[src/rtl/demux_1_to_16_buf_pkg.sv]
// rtl/demux_1_to_16_buf_pkg.sv - shared constants, types and helpers for the 1-to-16 buffered demux
package demux_1_to_16_buf_pkg;

  // Number of holding lanes and the width of a lane index.
  localparam int LANES = 16;
  localparam int SEL_W = 4;

  typedef logic [SEL_W-1:0] lane_idx_t;
  typedef logic [LANES-1:0] lane_mask_t;

  // One-hot mask selecting a single lane.
  function automatic lane_mask_t lane_onehot(input lane_idx_t idx);
    lane_onehot = lane_mask_t'(1) << idx;
  endfunction

  // Scan pointer advance; the 4-bit width gives the 15 -> 0 wrap for free.
  function automatic lane_idx_t next_ptr(input lane_idx_t ptr);
    next_ptr = ptr + lane_idx_t'(1);
  endfunction

endpackage

[src/rtl/demux_1_to_16_buf_if.sv]
// rtl/demux_1_to_16_buf_if.sv - upstream write port and downstream lane bus of the 1-to-16 demux
interface demux_1_to_16_buf_if #(
  parameter int N = 8
);
  import demux_1_to_16_buf_pkg::*;

  // Upstream word handshake and lane selection.
  logic [N-1:0]       in_data;
  logic               in_valid;
  logic               in_ready;
  lane_idx_t          Sel;
  logic               auto_inc;

  // Downstream lane contents, occupancy and per-lane acknowledge.
  logic [LANES*N-1:0] out_flat;
  lane_mask_t         out_full;
  lane_mask_t         out_ack;
  lane_idx_t          scan_ptr;

  // Producer/consumer side, seen from outside the demux.
  modport master (
    output in_data,
    output in_valid,
    output Sel,
    output auto_inc,
    output out_ack,
    input  in_ready,
    input  out_flat,
    input  out_full,
    input  scan_ptr
  );

  // The demux itself.
  modport slave (
    input  in_data,
    input  in_valid,
    input  Sel,
    input  auto_inc,
    input  out_ack,
    output in_ready,
    output out_flat,
    output out_full,
    output scan_ptr
  );

endinterface

[src/rtl/demux_lane.sv]
// rtl/demux_lane.sv - one holding lane: N-bit data register plus full flag
module demux_lane #(
  parameter int N = 8
) (
  input  logic         clk,
  input  logic         rst_n,
  input  logic         wr_en,
  input  logic [N-1:0] wr_data,
  input  logic         ack,
  output logic [N-1:0] data,
  output logic         full
);

  // Data is only overwritten by a write; ack leaves the last word visible.
  always_ff @(posedge clk) begin
    if (!rst_n) begin
      data <= '0;
    end else if (wr_en) begin
      data <= wr_data;
    end
  end

  // Write sets the flag, ack of a held word clears it; ack on an empty lane is a no-op.
  // wr_en is only raised for an empty lane, so write and ack never collide here.
  always_ff @(posedge clk) begin
    if (!rst_n) begin
      full <= 1'b0;
    end else if (wr_en) begin
      full <= 1'b1;
    end else if (ack && full) begin
      full <= 1'b0;
    end
  end

endmodule

[src/rtl/demux_1_to_16_buf.sv]
// rtl/demux_1_to_16_buf.sv - buffered 1-to-16 demux with explicit or auto-increment lane select
module demux_1_to_16_buf
  import demux_1_to_16_buf_pkg::*;
#(
  parameter int N = 8
) (
  input  logic              clk,
  input  logic              rst_n,
  demux_1_to_16_buf_if.slave bus
);

  lane_idx_t                 scan_ptr_q;
  lane_idx_t                 target;
  lane_mask_t                full_vec;
  lane_mask_t                wr_en;
  logic                      accept;
  logic [LANES-1:0][N-1:0]   lane_data;

  // Target lane is picked combinationally; Sel is never registered.
  always_comb begin
    target = scan_ptr_q;
    if (!bus.auto_inc) begin
      target = bus.Sel;
    end
  end

  // Ready only looks at the registered full flags, so an ack this cycle
  // cannot open the lane for a write in the same cycle.
  assign bus.in_ready = ~full_vec[target];
  assign accept       = bus.in_valid & bus.in_ready;
  assign wr_en        = accept ? lane_onehot(target) : '0;

  // Scan pointer moves only on an accepted auto-increment write.
  always_ff @(posedge clk) begin
    if (!rst_n) begin
      scan_ptr_q <= '0;
    end else if (accept && bus.auto_inc) begin
      scan_ptr_q <= next_ptr(scan_ptr_q);
    end
  end

  for (genvar i = 0; i < LANES; i++) begin : g_lane
    demux_lane #(
      .N(N)
    ) u_lane (
      .clk    (clk),
      .rst_n  (rst_n),
      .wr_en  (wr_en[i]),
      .wr_data(bus.in_data),
      .ack    (bus.out_ack[i]),
      .data   (lane_data[i]),
      .full   (full_vec[i])
    );
  end

  // Packed lane array flattens with lane i at bits [i*N +: N].
  assign bus.out_flat = lane_data;
  assign bus.out_full = full_vec;
  assign bus.scan_ptr = scan_ptr_q;

endmodule

[src/flat_wrapper.sv]
// flat-port wrapper written by rule: the top's interface ports become plain ports
module demux_1_to_16_buf_flat import demux_1_to_16_buf_pkg::*;
#(
  parameter int N = 8
)
  (clk, rst_n, bus_in_data, bus_in_valid, bus_Sel, bus_auto_inc, bus_out_ack, bus_in_ready, bus_out_flat, bus_out_full, bus_scan_ptr);
  demux_1_to_16_buf_if #(.N(N)) bus_i ();
  input  logic clk;
  input  logic rst_n;
  input wire logic [$bits(bus_i.in_data)-1:0] bus_in_data;
  input wire logic [$bits(bus_i.in_valid)-1:0] bus_in_valid;
  input wire logic [$bits(bus_i.Sel)-1:0] bus_Sel;
  input wire logic [$bits(bus_i.auto_inc)-1:0] bus_auto_inc;
  input wire logic [$bits(bus_i.out_ack)-1:0] bus_out_ack;
  output wire logic [$bits(bus_i.in_ready)-1:0] bus_in_ready;
  output wire logic [$bits(bus_i.out_flat)-1:0] bus_out_flat;
  output wire logic [$bits(bus_i.out_full)-1:0] bus_out_full;
  output wire logic [$bits(bus_i.scan_ptr)-1:0] bus_scan_ptr;
  assign bus_i.in_data = bus_in_data;
  assign bus_i.in_valid = bus_in_valid;
  assign bus_i.Sel = bus_Sel;
  assign bus_i.auto_inc = bus_auto_inc;
  assign bus_i.out_ack = bus_out_ack;
  assign bus_in_ready = bus_i.in_ready;
  assign bus_out_flat = bus_i.out_flat;
  assign bus_out_full = bus_i.out_full;
  assign bus_scan_ptr = bus_i.scan_ptr;
  demux_1_to_16_buf #(.N(N)) u_core (.clk(clk), .rst_n(rst_n), .bus(bus_i));
endmodule
[config.mk]
export PLATFORM = asap7
export DESIGN_NAME = demux_1_to_16_buf_flat
export DESIGN_NICKNAME = d
export VERILOG_FILES = /design/src/rtl/demux_1_to_16_buf_pkg.sv /design/src/rtl/demux_1_to_16_buf_if.sv /design/src/rtl/demux_lane.sv /design/src/rtl/demux_1_to_16_buf.sv /design/src/flat_wrapper.sv
export SDC_FILE = /design/constraint.sdc
export NUM_CORES = 1
export LEC_CHECK = 0
export BUFFER_PORTS_ARGS = -buffer_cell BUFx2_ASAP7_75t_R
export CORE_MARGIN = 1.5
export CORE_UTILIZATION = 55
export CORNER = BC
export DETAILED_ROUTE_END_ITERATION = 16
export PLACE_DENSITY = 0.91
export SLEW_MARGIN = 20
export SYNTH_ARGS = -nofsm -noshare
export SYNTH_HDL_FRONTEND = slang
export SYNTH_SLANG_ARGS = --single-unit
export TNS_END_PERCENT = 50
[constraint.sdc]
# times in ps, capacitances in fF
create_clock -name clk -period 300 [get_ports clk]
set_input_delay 15 -clock clk [delete_from_list [all_inputs] [get_ports clk]]
set_output_delay 15 -clock clk [all_outputs]
set_load 5 [all_outputs]
==> results.py <==
metrics = {
    "grt": {
        "globalRouteOverflowTotal": 0,
        "grtUsagem4_pct": 3.38,
        "grt_start_max_net_pins": 62,
        "grt_util_all_layers_pct": 11.3,
        "global_route_track_usage_on_m2_pct": 25.0,
        "grt_pass1_wl_um": 3810,
        "top_usage_layer": "M2",
        "first_global_vias": 7148,
        "grt_util_m3_pct": 22.8,
    },
    "finish": {
        "final_nets": 1004,
        "finish.utilization_pct": 68.3,
        "layout-drive-gt1-share_pct": 47.0,
        "inserted_diodes": 0,
        "synthToLayoutAreaGrowth_pct": 20.8,
    },
    "yosys": {
        "syn-num-nets": 806,
        "synth.ff_latch_count": 148,
        "synth-async-reset-ratio_pct": 0,
        "syn-mean-instance-area_um2": 0.125,
        "synth_area_um2": 96.9,
        "synth.yosys.warnings": 1,
        "area_contributors_post_synth": "DFFHQNx1 45%, OA211x2 16%, AO21x1 8.8%, INVx1 6.9%, BUFx2 4.0%",
        "synth_cell_type_count": 32,
        "synth_ff_type": "DFFHQNx1",
        "synthCells": 774,
        "synth_top_area_share_pct": 44.5,
        "yosys.cell_count.top_type": "INVx1",
        "synth_seq_area_share_pct": 44.5,
        "post_synth_most_frequent_cells": "153 x INVx1, 148 x DFFHQNx1, 133 x OA211x2",
        "yosysTopAreaCell": "DFFHQNx1",
    },
    "detailed_routing": {
        "detail_route.first_pass.iterations": 4,
        "drt-total-wl_um": 2480,
        "route.detailed.wl_per_inst_um": 2.30,
        "remaining_drc_errors": 0,
        "drt_first_iter_violations": 201,
        "antenna_left": 0,
        "routed-via-count": 8006,
        "avgViaCountPerCell": 7.41,
    },
    "clock_tree": {
        "total_of_cells_resized_after_clock_tree_synthesis": 0,
        "worst_skew_pair.late_latency_ps": 62,
        "clk_root_buffer_cell": "BUFx4",
        "clk_pin_slew_ps": 12,
        "tritoncts": "built",
        "cts-root-to-sink-buffers": 2,
        "cts_setup_buffers": 0,
        "cts_hold_repair.buffers": 59,
        "clkSinkCount": 148,
        "cts_inserted_buffers": 17,
        "clock_tree.htree_level_count": 4,
    },
    "timing": {
        "fin_skew_ps": 3.84,
        "fin_tns_setup_ps": 0,
        "timing_hold_violations_final": 0,
        "post-route-min-period_ps": 283,
        "unrepaired_setup_endpoints_after_global_routing": "false",
        "finalCritPeriodShare_pct": 94.2,
        "report.final.slew_viol_count": 0,
        "timing_worst_slew_pin_value_ps": 126,
        "setup_viol_count_final": 0,
        "timing.max_slew.rel_slack_pct": 60.6,
        "fmaxAchievable_mhz": 3540,
    },
    "run_status": {
        "outcome": "finished clean",
    },
    "floorplan": {
        "initial_utilization_pct": 56.5,
        "die_width_um": 16.3,
        "core.rowCount": 48,
        "die_area_um2": 265,
        "top_level_ports": 181,
        "die_outline_height_um": 16.3,
        "design.core.area_um2": 171,
    },
    "setup_path": {
        "crit_path_max_fanout": 7,
        "master_of_the_slowest_instance_on_the_critical_path": "DFFHQNx1",
        "worst-path-stages": 6,
        "worst_ep_arrival_time_ps": 268,
        "crit_path_end_kind": "primary output",
        "crit_top_cell": "OR3x1",
        "cp-start-kind": "flip-flop",
        "count_of_cells_along_the_worst_register_to_register_path": 7,
        "worst-r2r-setup-slack_ps": 21,
        "regToRegStartpoint": "u_core.bus.scan_ptr[0]$_SDFFE_PN0P_",
        "worst-endpoint-required_ps": 285,
        "path_delay_family": "simple AND/OR/NAND/NOR gates",
        "cp_cell_sequence": "OR3x1 -> OAI22x1 -> NOR3x1 -> OR3x1 -> AND2x2 -> BUFx2",
        "crit_path_class": "flip-flop to primary output",
        "timing.critical_path.slowest_cell_delay_ps": 52,
        "critical_path_buf_inv_count": 1,
        "crit-reg2reg-capture": "u_core.g_lane[14].u_lane.data[3]$_SDFFE_PN0P_",
    },
    "hold_path": {
        "min_path_type": "input port to flip-flop",
        "hold_path.startpoint": "bus_out_ack[7]",
        "worst_hold_path.num_cells": 6,
        "whs_endpoint": "u_core.g_lane[7].u_lane.full$_SDFFE_PN0P_",
    },
    "place": {
        "place.port_buffers": 180,
        "gpl.final_weighted_congestion": 0.586,
        "dp_hpwl_um": 1740,
    },
    "power_and_ir_drop": {
        "vdd.ir_drop.worst_uv": 4840,
        "cellPowerDensity_nw_per_um2": 14100,
        "power.leakage_nw": 81.5,
    },
    "run": {
        "cap_violations": 0,
    },
}
worst reg2reg max path, stage by stage, from the launching register on:
cell and delay (ps):
DFFHQNx1 52, OR3x1 45, OA22x2 28, AND3x2 17, OA211x2 24, BUFx3 29
NAND2x1 46, OA211x2 29
final cells by class:
type                       count  area (um2)
tap                           96        2.80
clock inverter                 7       0.539
inverter                     154        6.75
sequential                   148        43.2
timing repair buffer         252        18.6
clock buffer                  25        4.29
multi-input combinational    399        40.9
fill                         786        54.4
power by group:
group / internal, W / total [W] / switching [W]
logic: 0.0000726 / 0.000190 / 0.000117
clock network: 0.000394 / 0.000688 / 0.000294
registers: 0.000767 / 0.000773 / 0.00000585
registers in the layout, indices dropped and copies added (netlist names):
register and cells:
u_core.g_lane.u_lane.data 128, u_core.bus.scan_ptr 4, u_core.g_lane.u_lane.full 16
logic make-up after synthesis:
kind of cell | share of synthesized area (%)
AND/OR/NAND/NOR | 11.7
AO/OA/AOI/OAI | 30.5
buffers and inverters | 13.2
flip-flops | 44.5
per-stage QoR:
stage	total power [W]	cell area [um2]	std cells	setup WS [ps]	hold WS, ps
4_1_cts	0.00165	117	1081	20.6	3.97
6_report	0.00165	117	1081	17.5	4.91
2_1_floorplan	0.000937	96.9	774	55.0	23.6
3_5_place_dp	0.000971	108	990	25.6	35.2
3_3_place_gp	0.000970	108	990	28.5	35.0
5_1_grt	0.00168	117	1081	10.7	2.81
placed cells by master, fill, tap and decap left out, drive strengths merged:
cell    synthesis  layout
BUF            73     277
OR2            11      11
AND4            1       1
OR4             4       4
NOR2           12      12
OR3            42      42
OA21            8       8
AND3           11      11
AO21           97      97
OA31            1       1
DFFHQN        148     148
INV           154     161
OA211         133     133
AOI21          17      17
OAI22           1       1
OA22            2       2
AO32            1       1
OAI21           8       8
AND2           15      15
AO31            1       1
AO22            1       1
AO211           1       1
NAND3           1       1
AO221           1       1
NOR3            1       1
AOI22           2       2
NAND2          27      27
metal layers:
| metal | routed length (um) | vias to the layer above |
|---|---|---|
| M2 | 845 | 4188 |
| M4 | 319 | 153 |
| M5 | 122 | 0 |
| M7 | 0 | - |
| M6 | 0 | 0 |
| M1 | - | 2987 |
| M3 | 1200 | 678 |
worst max-delay path by stage:
stage                                              startpoint                                            end  slack [ps]
final                     u_core.bus.scan_ptr[0]$_SDFFE_PN0P_                                   bus_in_ready          17
after global routing      u_core.bus.scan_ptr[0]$_SDFFE_PN0P_                                   bus_in_ready          11
after CTS                 u_core.bus.scan_ptr[0]$_SDFFE_PN0P_                                   bus_in_ready          21
after detailed placement  u_core.bus.scan_ptr[0]$_SDFFE_PN0P_  u_core.g_lane[12].u_lane.data[4]$_SDFFE_PN0P_          26
after global placement                           bus_auto_inc  u_core.g_lane[12].u_lane.data[6]$_SDFFE_PN0P_          29
after floorplan           u_core.bus.scan_ptr[1]$_SDFFE_PN0P_   u_core.g_lane[5].u_lane.data[6]$_SDFFE_PN0P_          55
Note: power is estimated with default switching activity, not from simulation.
